**src/rtl/alu_serial_addsub_if.sv**
```systemverilog
// ----------------------------------------------------------------------------
// alu_serial_addsub_if
// Handshake and data bundle for the serial 32-bit adder/subtractor.
//   start    : request, sampled when the unit is not busy
//   sub      : 1 = a - b, 0 = a + b (captured with start)
//   a, b     : operands (captured with start)
//   busy     : computation in progress
//   done     : one-cycle pulse, result and flags freshly updated
//   result   : sum or difference
//   negative : result[31]
//   zero     : result == 0
//   overflow : signed overflow
//   carry    : carry out of bit 31 (for sub, 1 = no borrow)
//   ovf_trap : (only with ALU_OVF_TRAP_EN) pulse with done on signed overflow
// Modports: master drives the request side, slave is the arithmetic unit.
// ----------------------------------------------------------------------------
interface alu_serial_addsub_if;
    logic        start;
    logic        sub;
    logic [31:0] a;
    logic [31:0] b;
    logic        busy;
    logic        done;
    logic [31:0] result;
    logic        negative;
    logic        zero;
    logic        overflow;
    logic        carry;
`ifdef ALU_OVF_TRAP_EN
    logic        ovf_trap;
`endif

`ifdef ALU_OVF_TRAP_EN
    modport master (
        output start, sub, a, b,
        input  busy, done, result, negative, zero, overflow, carry, ovf_trap
    );
    modport slave (
        input  start, sub, a, b,
        output busy, done, result, negative, zero, overflow, carry, ovf_trap
    );
`else
    modport master (
        output start, sub, a, b,
        input  busy, done, result, negative, zero, overflow, carry
    );
    modport slave (
        input  start, sub, a, b,
        output busy, done, result, negative, zero, overflow, carry
    );
`endif
endinterface

```
**src/rtl/alu_serial_addsub.sv**
```systemverilog
// ----------------------------------------------------------------------------
// alu_serial_addsub
// Multi-cycle 32-bit adder/subtractor processing SLICE bits per clock.
// Latency from the start edge to done is N = 32/SLICE cycles; a start seen
// in the DONE cycle chains the next operation (one result per N+1 cycles).
//
// Ports:
//   clk    : rising-edge system clock
//   reset  : synchronous, active-high
//   bus    : alu_serial_addsub_if.slave (start/sub/a/b in,
//            busy/done/result/negative/zero/overflow/carry out)
//
// Optional feature macro: ALU_OVF_TRAP_EN adds bus.ovf_trap, a pulse
// coincident with done whenever the result overflowed.
//
// state | meaning
// ------+-------------------------------------------------------------
// IDLE  | waiting for start; outputs hold the last result
// RUN   | one slice per edge, counter selects the slice
// DONE  | one cycle, done = 1; start here chains a new operation
// ----------------------------------------------------------------------------
module alu_serial_addsub #(
    parameter int SLICE = 8,
    parameter int WIDTH = 32
) (
    input  logic                 clk,
    input  logic                 reset,
    alu_serial_addsub_if.slave   bus
);
    localparam int N  = 32 / SLICE;
    localparam int CW = (N > 1) ? $clog2(N) : 1;
    localparam logic [CW-1:0] LAST = CW'(N - 1);

    if (WIDTH != 32) begin : g_bad_width
        $error("alu_serial_addsub: WIDTH must be 32");
    end
    if (SLICE != 1 && SLICE != 2 && SLICE != 4 && SLICE != 8 &&
        SLICE != 16 && SLICE != 32) begin : g_bad_slice
        $error("alu_serial_addsub: SLICE must be 1, 2, 4, 8, 16 or 32");
    end

    typedef enum logic [1:0] {
        S_IDLE = 2'd0,
        S_RUN  = 2'd1,
        S_DONE = 2'd2
    } state_t;

    state_t          state;
    state_t          state_next;
    logic [CW-1:0]   cnt;
    logic [31:0]     op_a;
    logic [31:0]     op_b;       // b, or ~b for subtraction
    logic            cy;         // carry between slices
    logic [31:0]     res;
    logic            neg_q;
    logic            zero_q;
    logic            ovf_q;
    logic            carry_q;

    logic            accept;
    logic            last_slice;
    logic [SLICE-1:0] sl_a;
    logic [SLICE-1:0] sl_b;
    logic [SLICE-1:0] sl_sum;
    logic            sl_cout;
    logic            c_into_msb;
    logic [31:0]     res_merged;

    // Datapath for the current slice
    always_comb begin
        accept     = bus.start && (state != S_RUN);
        last_slice = (state == S_RUN) && (cnt == LAST);
        sl_a       = op_a[cnt*SLICE +: SLICE];
        sl_b       = op_b[cnt*SLICE +: SLICE];
        {sl_cout, sl_sum} = {1'b0, sl_a} + {1'b0, sl_b} + {{SLICE{1'b0}}, cy};
        // Sum bit = a ^ b ^ carry_in, so the carry into the MSB falls out
        // of the top bit of the final slice.
        c_into_msb = sl_a[SLICE-1] ^ sl_b[SLICE-1] ^ sl_sum[SLICE-1];
        res_merged = res;
        res_merged[cnt*SLICE +: SLICE] = sl_sum;
    end

    always_comb begin
        state_next = state;
        case (state)
            S_IDLE:  if (accept) state_next = S_RUN;
            S_RUN:   if (cnt == LAST) state_next = S_DONE;
            S_DONE:  state_next = accept ? S_RUN : S_IDLE;
            default: state_next = S_IDLE;
        endcase
    end

    always_ff @(posedge clk) begin
        if (reset) state <= S_IDLE;
        else       state <= state_next;
    end

    always_ff @(posedge clk) begin
        if (reset) begin
            cnt     <= '0;
            op_a    <= '0;
            op_b    <= '0;
            cy      <= 1'b0;
            res     <= '0;
            neg_q   <= 1'b0;
            zero_q  <= 1'b1;
            ovf_q   <= 1'b0;
            carry_q <= 1'b0;
        end else if (accept) begin
            op_a <= bus.a;
            op_b <= bus.sub ? ~bus.b : bus.b;
            cy   <= bus.sub;   // +1 completes the two's complement of b
            cnt  <= '0;
        end else if (state == S_RUN) begin
            res <= res_merged;
            cy  <= sl_cout;
            cnt <= cnt + 1'b1;
            if (last_slice) begin
                carry_q <= sl_cout;
                ovf_q   <= c_into_msb ^ sl_cout;
                neg_q   <= sl_sum[SLICE-1];
                zero_q  <= (res_merged == 32'd0);
            end
        end
    end

`ifdef ALU_OVF_TRAP_EN
    logic trap_q;
    always_ff @(posedge clk) begin
        if (reset) trap_q <= 1'b0;
        else       trap_q <= last_slice && (c_into_msb ^ sl_cout);
    end
    assign bus.ovf_trap = trap_q;
`endif

    assign bus.busy     = (state == S_RUN);
    assign bus.done     = (state == S_DONE);
    assign bus.result   = res;
    assign bus.negative = neg_q;
    assign bus.zero     = zero_q;
    assign bus.overflow = ovf_q;
    assign bus.carry    = carry_q;

endmodule

```
**src/flat_wrapper.sv**
```systemverilog
// flat-port wrapper written by rule: the top's interface ports become plain ports
module alu_serial_addsub_flat 
#(
    parameter int SLICE = 8,
    parameter int WIDTH = 32
)
  (clk, reset, bus_start, bus_sub, bus_a, bus_b, bus_busy, bus_done, bus_result, bus_negative, bus_zero, bus_overflow, bus_carry);
  alu_serial_addsub_if bus_i ();
  input  logic clk;
  input  logic reset;
  input wire logic [$bits(bus_i.start)-1:0] bus_start;
  input wire logic [$bits(bus_i.sub)-1:0] bus_sub;
  input wire logic [$bits(bus_i.a)-1:0] bus_a;
  input wire logic [$bits(bus_i.b)-1:0] bus_b;
  output wire logic [$bits(bus_i.busy)-1:0] bus_busy;
  output wire logic [$bits(bus_i.done)-1:0] bus_done;
  output wire logic [$bits(bus_i.result)-1:0] bus_result;
  output wire logic [$bits(bus_i.negative)-1:0] bus_negative;
  output wire logic [$bits(bus_i.zero)-1:0] bus_zero;
  output wire logic [$bits(bus_i.overflow)-1:0] bus_overflow;
  output wire logic [$bits(bus_i.carry)-1:0] bus_carry;
  assign bus_i.start = bus_start;
  assign bus_i.sub = bus_sub;
  assign bus_i.a = bus_a;
  assign bus_i.b = bus_b;
  assign bus_busy = bus_i.busy;
  assign bus_done = bus_i.done;
  assign bus_result = bus_i.result;
  assign bus_negative = bus_i.negative;
  assign bus_zero = bus_i.zero;
  assign bus_overflow = bus_i.overflow;
  assign bus_carry = bus_i.carry;
  alu_serial_addsub #(.SLICE(SLICE), .WIDTH(WIDTH)) u_core (.clk(clk), .reset(reset), .bus(bus_i));
endmodule
```
**config.mk**
```make
export PLATFORM = ihp-sg13g2
export DESIGN_NAME = alu_serial_addsub_flat
export DESIGN_NICKNAME = d
export VERILOG_FILES = /design/src/rtl/alu_serial_addsub_if.sv /design/src/rtl/alu_serial_addsub.sv /design/src/flat_wrapper.sv
export SDC_FILE = /design/constraint.sdc
export NUM_CORES = 1
export LEC_CHECK = 0
export BUFFER_PORTS_ARGS = -buffer_cell sg13g2_buf_2
export CORE_MARGIN = 20
export CORE_UTILIZATION = 61
export DETAILED_ROUTE_END_ITERATION = 12
export PLACE_DENSITY = 0.95
export SLEW_MARGIN = 40
export SYNTH_ARGS = -nofsm -noshare
export SYNTH_HDL_FRONTEND = slang
export SYNTH_SLANG_ARGS = --single-unit
export TNS_END_PERCENT = 20
```
**constraint.sdc**
```tcl
create_clock -name clk -period 5.36 [get_ports clk]
set_input_delay 0.268 -clock clk [delete_from_list [all_inputs] [get_ports clk]]
set_output_delay 0.268 -clock clk [all_outputs]
set_load 0.01 [all_outputs]
```
### Word level (Yosys, flattened, before mapping)

Cells that the tools add are included.

* add/sub/neg operators: 4
* bitwise gates (word level): 5
* shifts and indexed selects: 4
* eq/ne operators: 6
* reduce and logical (&&, ||, !) cells: 9
* muxes and demuxes: 8

Operators by type and width (number)
* $shiftx 32x6->8: 2
* $neg 5->34: 1
* $shift 8x34->32 const A: 1
* $shiftx 8x34->32: 1
* $bwmux 32: 1
* $logic_not 32->1: 1
* $mux 32: 1
* $not 32->32: 1
* $add 8x8->9: 1
* $add 9x1->9: 1
* $ne 2x1->1 const B: 3
* $pmux 2 s3: 1
* $eq 2x2->1 const B: 2
* $mux 2: 2
* $reduce_and 2->1: 2
* $mux 1: 3
* $reduce_and 3->1: 1
* $xor 1x1->1: 3
* $add 2x1->2 const B: 1
* $eq 2x1->1 const B: 1
* $logic_and 1x1->1: 2
* $logic_not 2->1: 1
* $reduce_bool 2->1: 1
* $reduce_or 2->1: 1
* $not 1->1: 1

* bits of input ports: 68
* logic and storage cells: 46
* bits in registers: 105

### Depth between registers and ports, before layout

Gate-level depths: netlist of run 1.

* depth in word-level cells: 6
* mapped depth: 13

### Least setup slack after synthesis of run 1

No wires, ideal clock.

* path kind: flip-flop to flip-flop
* start point: register u_core.cnt[0]
* end point: register u_core.zero_q, in the netlist u_core.bus.zero
* data arrival time: 1.736 ns
* path buffers: 2
* setup slack: 3.496 ns
* cell stages (with the launch flop): 13
* clock period less this slack: 1.864 ns
* data required time: 5.232 ns
* path through: dfrbpq_1 > buf_16 > buf_16 > mux4_1 > and2_2 > nand2b_1 > o21ai_1 > a221oi_1 > xnor2_1 > nor4_2 > or3_1 > nand3_1 > o21ai_1

* word-level cells in the longest chain between the ends: 6
* elaborated cells between the ends (all ways): 12
* those cells by class: add/sub: 3; eq/ne: 1; shift: 4; mux: 1; reduce/logical: 3

Ends and longest elaborated chain
* start: declaration: line alu_serial_addsub.sv:50 `logic [CW-1:0] cnt;`
* start signal: assignment: line alu_serial_addsub.sv:117 `cnt <= cnt + 1'b1;`
* $shiftx 32x6->8 (on tied branches): line alu_serial_addsub.sv:73, alu_serial_addsub.sv:74
* $add 8x8->9: line alu_serial_addsub.sv:75 `{sl_cout, sl_sum} = {1'b0, sl_a} + {1'b0, sl_b} + {{SLICE{1'b0}}, cy};`
* $add 9x1->9: line alu_serial_addsub.sv:75
* $shiftx 8x34->32: line alu_serial_addsub.sv:80 `res_merged[cnt*SLICE +: SLICE] = sl_sum;`
* $bwmux 32: line alu_serial_addsub.sv:80
* $logic_not 32->1: line alu_serial_addsub.sv:122 `zero_q <= (res_merged == 32'd0);`
* end signal: assignment: line alu_serial_addsub.sv:122
* end: declaration: line alu_serial_addsub.sv:56 `logic zero_q;`

Several ways; a longest one is shown, not always the timed one.
A chain may end at the register's enable or synchronous reset.

### Worst setup path after layout of run 1

Same ends and word-level chain as after synthesis.

==> summary.md, run 1 <==
| Metric | Value |
|---|---|
| Violation count after the first detailed-routing iteration | `440` |
| Clk Tree Root Cell | `sg13g2_buf_4` |
| Number of buffers inserted by port buffering | `105` |
| Library cell appearing most often on the critical path | `sg13g2_o21ai_1` |
| Overall die height | `171 um` |
| Status | `finished, violations left` |
| Layout net count | `947` |
| Number of buffers created by CTS | `17` |
| Clock tree from TritonCTS | `built` |
| Final antenna diode count | `0` |
| Static power due to leakage | `between 0.3 and 0.4 uW` |
| Worst flop-to-flop path startpoint | `u_core.cnt[0]` |
| Maximum number of pins on one net before global-route repair | `17` |
| Number of core rows | `33` |
| Wire length of the first global-routing pass | `between 30 and 40 mm` |
| WL/cell | `between 20 and 30 um` |
| Number of slew-limit violations in the final report | `0` |
| CP Class | `reg2reg` |
| Number of vias in the routed layout | `5441` |
| Setup bufs post-CTS | `0` |
| Combinational family with the most area after synthesis | `simple AND/OR/NAND/NOR gates` |
| Count of hold-fix buffers inserted at cts | `0` |
| Area growth from synthesis to layout | `20.0%` |
| Final antenna-violating net count | `0` |
| Element type at the critical path end | `register` |
| Class of the most critical hold timing path | `in2reg` |
| Total setup violations reported at the end of the flow | `0` |
| Width of the die | `171 um` |
| Layout cell share with drive strength beyond 1 | `0.146` |
| Ratio of total power to cell area | `~140 mW/mm^2` |
| Detailed Place HPWL | `18.9 mm` |
| Buffer and inverter count on the worst path | `2` |
| Area fraction of the dominant cell type after synthesis | `0.493` |
| Largest stage delay, worst path | `about 0.4 ns` |
| Worst Hold End | `u_core.op_a[17]` |
| Max-fanout violation count | `1` |
| Final RePlAce weighted congestion | `approximately 0.56` |
| Final standard cell count with taps included and fillers excluded | `884` |
| CORE AREA | `0.0163 mm^2` |
| Maximum Capacitance Violations | `0` |
| Reg2Reg Depth | `12` |
| Clock latency of the later-clocked register in the worst-skew pair | `0.34 ns` |
| GRT Total Usage | `0.112` |
| Unrepaired setup endpoints after global routing | `false` |
| Register bit count reported by yosys | `105` |
| Cell type with the largest total area after synthesis | `sg13g2_dfrbpq_1` |
| Slowest cell on crit path | `sg13g2_buf_1` |
| Ranking of synthesized cells by area | `sg13g2_dfrbpq_1, sg13g2_nand2_1, sg13g2_nor2_1` |
| Period utilisation layout | `0.561` |
| Primary FF master, synth | `sg13g2_dfrbpq_1` |
| Number of cells after detailed placement | `860` |
| Synthesized-area fraction occupied by ao, oa, aoi and oai cells | `0.0852` |
| Setup Skew | `0.00967 ns` |
| Number of buffers on the longest clock path | `2` |
| Total power of the final layout | `1770 uW` |
| Area of the die | `0.0292 mm^2` |
| Mean cell area of the mapped netlist | `16.3 um^2` |
| Area of all sequential standard cells | `0.00514 mm^2` |
| XOR/XNOR Fraction of Synth Area | `0.0654` |
| Core occupancy in the finished layout | `0.769` |
| Synthesized instance count | `641` |
| Cells along the critical path | `buf_1 > buf_1 > mux4_1 > o21ai_1 > a21oi_1 > o21ai_1 > a221oi_1 > xnor2_1 > nor4_2 > or3_1 > nand3_1 > o21ai_1` |
| Relative slew slack | `0.747` |
| Multi-input logic area | `0.00479 mm^2` |
| Number of vias per cell after detailed routing | `6.15` |
| Final critical path time including I/O delays and setup | `roughly 3 ns` |
| First drt pass iteration count | `5` |
| Number of global-route vias before repair | `5300` |
| Fraction of the mapped netlist area in simple logic gates | `0.247` |
| Destination of the worst register-to-register timing path | `u_core.bus.zero` |
| Violated checks | `max-fanout violations` |
| Cell family contributing the most delay on the critical path | `compound AO/OA/AOI/OAI gates` |
| Startpoint kind of the worst setup timing path | `register` |
| Synth warnings | `1` |
| Share of synthesized area occupied by flip-flops and latches | `0.493` |
| Tightest Pin Transition | `0.635 ns` |
| Required time reported for the critical path endpoint | `5.57 ns` |
| IO Count | `106` |
| Count of cells resized by post-cts repair | `0` |
| Maximum fanout along the worst path | `8` |
| Register clock-pin slew on the reported worst setup and hold paths | `around 0.04 ns` |
| FMAX | `333 MHz` |
| H-tree depth | `4` |
| CTS sink count | `105` |
| Filler Cells Inserted | `644` |
| Remaining Overflow, GRT | `0` |
| Maximum vdd drop | `about 1.4 mV` |
| Portion of netlist area occupied by mux cells | `0.0621` |
| Initial standard-cell utilization of the core | `0.641` |
| Sum of routed wire length over all layers | `23.9 mm` |
| Reg2Reg Setup Slack | `around 2.4 ns` |
| Post-synthesis cell area | `roughly 0.010 mm^2` |
| Worst Path Arrival | `3.22 ns` |
| Endpoints failing hold | `0` |
| Number of design rule violations left after detail routing | `0` |
| Number of library cell types mapped by synthesis | `34` |
| Antenna violations before repair | `0` |
| Number of tap cells added at floorplan | `0` |
| Setup TNS after final layout | `0 ns` |
| Startpoint of the lowest-slack hold path | `bus_a[17]` |
| Cells on Worst Hold Path | `3` |
==> placed cells by master (no fill, tap or decap), drive strengths merged, types with 2 or more instances in the layout <==
cell and instances:
inv 20, and2 4, or3 4, nor2 113
mux2 2, a22oi 3, nor4 9, nor2b 3
buf 173, tiehi 105, dfrbpq 105, a21o 2
nand4 2, mux4 16, xnor2 12, o21ai 10
nand2b 8, nor3 50, or2 7, nand2 121
a221oi 4, xor2 35, a21oi 74
==> through the flow <==
stage	cell area (um^2)	hold slack, ns	worst slack (ns)
2_1_floorplan	11200	0.277	3.50
3_3_place_gp	12100	0.279	2.67
3_5_place_dp	12100	0.284	2.50
4_1_cts	12500	0.0836	2.39
5_1_grt	12500	0.0707	2.26
6_report	12500	0.0963	2.35
==> kinds of logic (layout without fill, tap and decap cells) <==
family                    count (synthesis)  in the layout
AOI/OAI and AO/OA                        93             93
DFF                                     105            105
buffers and inverters                    54            193
muxes                                    18             18
other                                     1            105
and+or+nand+nor                         323            323
xor gates and xnor gates                 47             47
==> routing by layer <==
layer / routed length [um] / vias up / GRT usage / share of wire
Metal4: 2290 / 10 / 0.0139 / 0.096
Metal1: - / 2615 / - / -
Metal5: 69 / - / 0 / 0.0029
Metal2: 12100 / 2467 / 0.297 / 0.51
Metal3: 9460 / 349 / 0.155 / 0.40
==> synth_stat cells, drive strengths merged (4+ instances only) <==
library cell  count
nand2           121
buf              41
dfrbpq          105
nand2b            8
inv              13
nor2            113
nor3             50
o21ai            10
or3               4
and2              4
xor2             35
mux4             16
nor4              9
xnor2            12
a221oi            4
or2               7
a21oi            74
==> power breakdown <==
part	total [uW]	internal, uW	switching (uW)
clock	417	229	188
combinational	220	90.8	129
sequential	1130	1110	21.9
==> area by class of cell <==
class                           instances  area share
Multi-Input combinational cell        481       0.383
Timing Repair Buffer                  156       0.106
Inverter                               13     0.00565
Clock inverter                          7     0.00304
Tie cell                              105      0.0609
Sequential cell                       105       0.411
Clock buffer                           17      0.0313
==> state kept, by name, summed over array words and instances, names as in the netlist <==
register,flops
u_core.bus.result,32
u_core.op_a,32
u_core.op_b,32
u_core.cnt,2
u_core.state,2
u_core.bus.carry,1
u_core.bus.negative,1
u_core.bus.overflow,1
u_core.bus.zero,1
u_core.cy,1
==> worst max path at each step <==
stage | from | end | slack, ns | cells after the start
after global routing | u_core.cnt[0] | u_core.bus.zero | 2.26 | 12
final | u_core.cnt[0] | u_core.bus.zero | 2.35 | 12
after detailed placement | u_core.cnt[0] | u_core.bus.zero | 2.50 | 12
after CTS | u_core.cnt[0] | u_core.bus.zero | 2.39 | 12
after floorplan | u_core.cnt[0] | u_core.bus.zero | 3.50 | 12
after global placement | u_core.cnt[0] | u_core.bus.zero | 2.67 | 12
==> tightest hold or removal path: cells and delay by family <==
kind,cells,cell delay (ns)
and+or+nand+nor,1,0.03
AOI/OAI and AO/OA,1,0.05
buffers and inverters,1,0.06
Note: power is estimated with default switching activity, not from simulation.
==> run 2, diff against run 1 <==
--- a/config.mk
+++ b/config.mk
@@ -7,9 +7,9 @@
 export LEC_CHECK = 0
 export BUFFER_PORTS_ARGS = -buffer_cell sg13g2_buf_2
 export CORE_MARGIN = 20
-export CORE_UTILIZATION = 61
+export CORE_UTILIZATION = 57
 export DETAILED_ROUTE_END_ITERATION = 12
-export PLACE_DENSITY = 0.95
+export PLACE_DENSITY = 0.93
 export SLEW_MARGIN = 40
 export SYNTH_ARGS = -nofsm -noshare
 export SYNTH_HDL_FRONTEND = slang
==> constraint.sdc (replaced) <==
create_clock -name clk -period 2.92 [get_ports clk]
set_input_delay 0.146 -clock clk [delete_from_list [all_inputs] [get_ports clk]]
set_output_delay 0.146 -clock clk [all_outputs]
set_load 0.01 [all_outputs]
==> run 2 against run 1 <==
Clock skew fell by 0.0023 ns; die area rose by 5.4%; critical endpoint unchanged; largest power group unchanged; the flow still finishes with violations (max-fanout violations); count of clock-buffer cells in the layout is the same; fmax up 25%.
==> summary.md, run 2 (synthesis gave the netlist of run 1 again) <==
| Metric | Value |
|---|---|
| Maximum fanout along the worst path | `8` |
| FMAX | `between 400 and 500 MHz` |
| Clock tree from TritonCTS | `built` |
| Endpoints failing hold | `0` |
| Violation count after the first detailed-routing iteration | `362` |
| Post-placement cell area | `around 0.012 mm^2` |
| Tightest Pin Transition | `0.606 ns` |
| Area growth from synthesis to layout | `25.3%` |
| Number of vias per cell after detailed routing | `6.08` |
| Number of core rows | `35` |
| Number of buffers on the longest clock path | `2` |
| Remaining Overflow, GRT | `0` |
| Layout cell share with drive strength beyond 1 | `0.143` |
| Number of design rule violations left after detail routing | `0` |
| Period utilisation layout | `0.823` |
| Violated checks | `max-fanout violations` |
| Register clock-pin slew on the reported worst setup and hold paths | `0.04 ns` |
| Overall die height | `175 um` |
| Smallest hold slack | `0.0401 ns` |
| Maximum number of pins on one net before global-route repair | `17` |
| Most used cells in the layout excluding fill and tap cells | `sg13g2_nand2_1, sg13g2_nor2_1, sg13g2_buf_2` |
| CTS sink count | `~110` |
| Width of the die | `between 150 and 200 um` |
| Class of the most critical hold timing path | `in2reg` |
| CP Class | `reg2reg` |
| Max-fanout violation count | `1` |
| Antenna violations before repair | `0` |
| First drt pass iteration count | `4` |
| H-tree depth | `4` |
| Wire length of the first global-routing pass | `about 39 mm` |
| Final critical path time including I/O delays and setup | `between 2 and 2.5 ns` |
| Number of vias in the routed layout | `5581` |
| Detailed Place HPWL | `17.8 mm` |
| Setup bufs post-CTS | `0` |
| Final antenna diode count | `0` |
| Initial standard-cell utilization of the core | `0.585` |
| GRT Total Usage | `0.111` |
| Worst Path Arrival | `approximately 2.6 ns` |
| Clk Tree Root Cell | `sg13g2_buf_4` |
| WL/cell | `27.6 um` |
| Final RePlAce weighted congestion | `0.539` |
| Area of all placed cells without fillers | `between 0.01 and 0.015 mm^2` |
| Clock latency of the later-clocked register in the worst-skew pair | `around 0.34 ns` |
| Most common cell after layout, fill and taps aside | `sg13g2_nand2_1` |
| IO Count | `106` |
| Maximum vdd drop | `4.32 mV` |
| Unrepaired setup endpoints after global routing | `false` |
| Worst setup slack before clock tree synthesis | `0.625 ns` |
| Final antenna-violating net count | `0` |
| Number of buffers inserted by port buffering | `105` |
| Number of global-route vias before repair | `5496` |
| Total setup violations reported at the end of the flow | `0` |
| Sum of routed wire length over all layers | `~25 mm` |
| Number of slew-limit violations in the final report | `0` |
| Maximum Capacitance Violations | `0` |
| Number of tap cells added at floorplan | `0` |
| Element type at the critical path end | `register` |
| Final worst slack | `0.518 ns` |
| Relative slew slack | `0.758` |
| Layout net count | `981` |
| Count of cells resized by post-cts repair | `0` |
| CORE AREA | `roughly 0.018 mm^2` |
| Setup Skew | `0.00732 ns` |
| Static power due to leakage | `0.379 uW` |
| Status | `finished, violations left` |
| Area of the die | `0.0307 mm^2` |
| Setup TNS after final layout | `0 ns` |
| Total power of the final layout | `3280 uW` |
| Required time reported for the critical path endpoint | `about 3.1 ns` |
| Startpoint kind of the worst setup timing path | `register` |
| Number of buffers created by CTS | `17` |
| Ratio of total power to cell area | `roughly 250 mW/mm^2` |
## run 2: final timing paths
kind                               from  depth (start not counted)  slack, ns               endpoint
setup / recovery          u_core.cnt[0]                         11       0.52        u_core.bus.zero
setup reg to reg          u_core.cnt[0]                         11       0.52        u_core.bus.zero
hold reg to reg   u_core.bus.result[31]                          2       0.29  u_core.bus.result[31]
hold / removal                 bus_b[3]                          4       0.04         u_core.op_b[3]
## run 2: where the power goes
part / internal (uW) / switching (uW)
sequential: 2040 / 41.1
clock: 421 / 350
combinational: 190 / 240
## run 2: stage by stage
stage,cells,utilization
floorplan,745,-
global placement,861,0.678
detailed placement,861,0.678
CTS,917,0.732
global route,918,0.733
finish,918,0.733
## run 2: timing repair
item                                   CTS  global route
hold buffers                            32             1
setup endpoints to repair                0             0
endpoints found under the hold margin   36             1
## run 2: final cells by class
| type | count | area (um^2) |
|---|---|---|
| Sequential cell | 105 | 5140 |
| Clock buffer | 17 | 392 |
| Inverter | 13 | 70.8 |
| Multi-Input combinational cell | 481 | 4790 |
| Tie cell | 105 | 762 |
| Clock inverter | 7 | 38.1 |
| Fill cell | 780 | 4770 |
| Timing Repair Buffer | 190 | 1880 |
## run 2: critical path: stages (launching register included)
cell and delay, ns:
sg13g2_dfrbpq_1 0.28, sg13g2_buf_4 0.22, sg13g2_mux4_1 0.33, sg13g2_o21ai_1 0.22, sg13g2_a21oi_1 0.13, sg13g2_o21ai_1 0.19, sg13g2_a221oi_1 0.21, sg13g2_xnor2_1 0.25
sg13g2_nor4_2 0.16, sg13g2_or3_1 0.13, sg13g2_nand3_1 0.07, sg13g2_o21ai_1 0.09
## run 2: per-layer routing
metal,track usage,vias up,wire length [um]
Metal1,-,2683,-
Metal2,0.297,2598,12900
Metal3,0.155,295,10200
Metal4,0.0119,5,2190
Metal5,0,-,24
==> run 3, diff against run 2 <==
--- a/config.mk
+++ b/config.mk
@@ -7,9 +7,9 @@
 export LEC_CHECK = 0
 export BUFFER_PORTS_ARGS = -buffer_cell sg13g2_buf_2
 export CORE_MARGIN = 20
-export CORE_UTILIZATION = 57
+export CORE_UTILIZATION = 51
 export DETAILED_ROUTE_END_ITERATION = 12
-export PLACE_DENSITY = 0.93
+export PLACE_DENSITY = 0.89
 export SLEW_MARGIN = 40
 export SYNTH_ARGS = -nofsm -noshare
 export SYNTH_HDL_FRONTEND = slang
==> constraint.sdc (replaced) <==
create_clock -name clk -period 2.2 [get_ports clk]
set_input_delay 0.11 -clock clk [delete_from_list [all_inputs] [get_ports clk]]
set_output_delay 0.11 -clock clk [all_outputs]
set_load 0.01 [all_outputs]
==> run 3 against run 2 <==
The flow still finishes with violations (max-fanout violations); combinational power grew 34%; utilization shrank 5.7 points; register-to-register slack lost 0.41 ns; sequential share of layout area shrank 1.1 points; hold slack lost 0.036 ns; sequential cell count is the same; final cell count grew 0.76%; fmax grew 15%; total power grew 52%; clock skew grew 0.0023 ns; critical endpoint unchanged; largest cell class unchanged; highest routed layer is now Metal4.
==> summary.md, run 3 (synthesis gave the netlist of run 1 again) <==
| Metric | Value |
|---|---|
| Number of slew-limit violations in the final report | `0` |
| Required time reported for the critical path endpoint | `around 2.4 ns` |
| Number of buffers on the longest clock path | `2` |
| Layout cell share with drive strength beyond 1 | `0.146` |
| Cells along the critical path | `buf_1 > buf_1 > mux4_1 > nand2_1 > nand2_1 > nor2_1 > a221oi_1 > xnor2_1 > buf_2 > nor4_2 > or3_1 > nand3_1 > o21ai_1` |
| Wire length of the first global-routing pass | `35.9 mm` |
| Maximum Capacitance Violations | `0` |
| Maximum fanout along the worst path | `8` |
| Violation count after the first detailed-routing iteration | `~230` |
| Destination of the worst register-to-register timing path | `u_core.bus.zero` |
| Detailed Place HPWL | `17.7 mm` |
| Number of tap cells added at floorplan | `0` |
| Number of design rule violations left after detail routing | `0` |
| Sw Ratio | `0.187` |
| First drt pass iteration count | `4` |
| Worst Hold End | `u_core.op_a[7]` |
| Final worst slack | `between 0.1 and 0.15 ns` |
| Clock tree from TritonCTS | `built` |
| Total setup violations reported at the end of the flow | `0` |
| Period utilisation layout | `0.949` |
| Number of vias per cell after detailed routing | `5.66` |
| Endpoints failing hold | `0` |
| Layout net count | `988` |
| Most common cell after layout, fill and taps aside | `sg13g2_nand2_1` |
| Internal power consumption | `4070 uW` |
| Number of vias in the routed layout | `about 5200` |
| GRT Total Usage | `0.0939` |
| CP Class | `reg2reg` |
| Area growth from synthesis to layout | `29.0%` |
| Max-fanout violation count | `1` |
| Cells on Worst Hold Path | `3` |
| Initial standard-cell utilization of the core | `0.523` |
| Number of buffers created by CTS | `17` |
| Remaining Overflow, GRT | `0` |
| Static power due to leakage | `0.494 uW` |
| Final standard cell count with taps included and fillers excluded | `just over 900` |
| Number of cells after detailed placement | `a little under 900` |
| Setup Skew | `around 0.0096 ns` |
| Number of global-route vias before repair | `5281` |
| Most used cells in the layout excluding fill and tap cells | `sg13g2_nand2_1, sg13g2_nor2_1, sg13g2_buf_2` |
| Area of the die | `approximately 0.034 mm^2` |
| Clock latency of the later-clocked register in the worst-skew pair | `0.30 ns` |
| CTS sink count | `105` |
| Unrepaired setup endpoints after global routing | `false` |
| Seq pwr share | `0.552` |
| Startpoint of the lowest-slack hold path | `bus_a[7]` |
| H-tree depth | `4` |
| Antenna violations before repair | `0` |
| Reg2Reg Depth | `13` |
| Overall die height | `183 um` |
| Power dissipated by switching net loads | `933 uW` |
| Class of the most critical hold timing path | `in2reg` |
| Logic gate share of total power | `0.115` |
| Reg2Reg Setup Slack | `0.11 ns` |
| Number of buffers inserted by port buffering | `between 100 and 150` |
| Element type at the critical path end | `register` |
| Maximum vdd drop | `a little under 7 mV` |
| Filler Cells Inserted | `925` |
| Worst flop-to-flop path startpoint | `u_core.cnt[0]` |
| Worst setup startpoint | `u_core.cnt[0]` |
| WL/cell | `25.0 um` |
| Final antenna diode count | `0` |
| Total power of the final layout | `5000 uW` |
| Width of the die | `183 um` |
| Final RePlAce weighted congestion | `0.524` |
| Register clock-pin slew on the reported worst setup and hold paths | `0.03 ns` |
| Final critical path time including I/O delays and setup | `2.09 ns` |
| Smallest hold slack | `0.00363 ns` |
| IO Count | `106` |
| Maximum number of pins on one net before global-route repair | `17` |
| Number of core rows | `37` |
| Worst setup slack before clock tree synthesis | `approximately 0.065 ns` |
| Fraction of power consumed by the clock network | `0.333` |
| Largest stage delay, worst path | `around 0.27 ns` |
| Final antenna-violating net count | `0` |
| Worst Path Arrival | `2.26 ns` |
| CORE AREA | `between 0.015 and 0.02 mm^2` |
| Status | `finished, violations left` |
| Setup TNS after final layout | `0 ns` |
| Clk Tree Root Cell | `sg13g2_buf_8` |
| Ratio of total power to cell area | `371 mW/mm^2` |
| Startpoint kind of the worst setup timing path | `register` |
| Violated checks | `max-fanout violations` |
| Slowest cell on crit path | `sg13g2_dfrbpq_2` |
| FMAX | `479 MHz` |
| Sum of routed wire length over all layers | `23.2 mm` |
| Relative slew slack | `0.756` |
| Tightest Pin Transition | `0.612 ns` |
## run 3: cell types whose count changed in the layout (fill, tap and decap cells not counted)
cell | previous run | this run
sg13g2_dfrbpq_2 | 0 | 1
sg13g2_buf_8 | 16 | 1
sg13g2_buf_4 | 2 | 1
sg13g2_buf_1 | 50 | 57
sg13g2_buf_16 | 0 | 16
sg13g2_dfrbpq_1 | 105 | 104
sg13g2_dlygate4sd3_1 | 33 | 30
sg13g2_buf_2 | 106 | 109
## run 3: worst max-delay path: cells and delay by family, from the launching register on
family                 cells  cell delay, ns
XOR/XNOR                   1            0.11
multiplexers               1            0.26
flip-flops                 1            0.27
AND/OR/NAND/NOR            6            0.52
buffers and inverters      3            0.51
AO/OA/AOI/OAI              2            0.28
## run 3: how the worst max path moves through the flow
stage,cells past startpoint,slack (ns),endpoint
after floorplan,12,0.34,u_core.bus.zero
after global placement,12,0.14,u_core.bus.zero
after detailed placement,12,0.06,u_core.bus.zero
after CTS,12,0.04,u_core.bus.zero
after global routing,11,0.03,u_core.bus.zero
final,13,0.11,u_core.bus.zero
## run 3: per-layer routing
layer / up-vias / GRT usage / routed length [um]
Metal1: 2702 / - / -
Metal4: 0 / 0.00578 / 1210
Metal3: 172 / 0.139 / 9850
Metal2: 2363 / 0.243 / 12100
Metal5: - / 0 / 0
## run 3: metrics by stage
step	instance area [um^2]	util
final	13500	0.675
after floorplan	11200	-
after CTS	13500	0.675
after global routing	13500	0.675
after global placement	12200	0.611
after detailed placement	12200	0.611
## run 3: power groups by stage
stage	clock network, uW	logic, uW	registers [uW]
after CTS	1680	561	2760
after global routing	1750	631	2770
final	1660	575	2760
after floorplan	0	368	2760
after detailed placement	0	522	2780
after global placement	0	504	2780
## run 3: layout make-up
| type | count | area [um^2] | share of cell area |
|---|---|---|---|
| repair buffers | 197 | 1910 | 0.142 |
| flip-flops and latches | 105 | 5150 | 0.382 |
| tie cells | 105 | 762 | 0.0566 |
| inverters | 13 | 70.8 | 0.00526 |
| multi-input cells | 481 | 4790 | 0.356 |
| clock inverters | 7 | 38.1 | 0.00283 |
| clock buffers | 17 | 749 | 0.0557 |
## run 3: what timing repair did
action / CTS / global route
hold endpoints to repair: 31 / 0
setup buffers: 0 / 1
resized for setup: 0 / 2
setup endpoints to repair: 0 / 8
hold buffers: 30 / 0
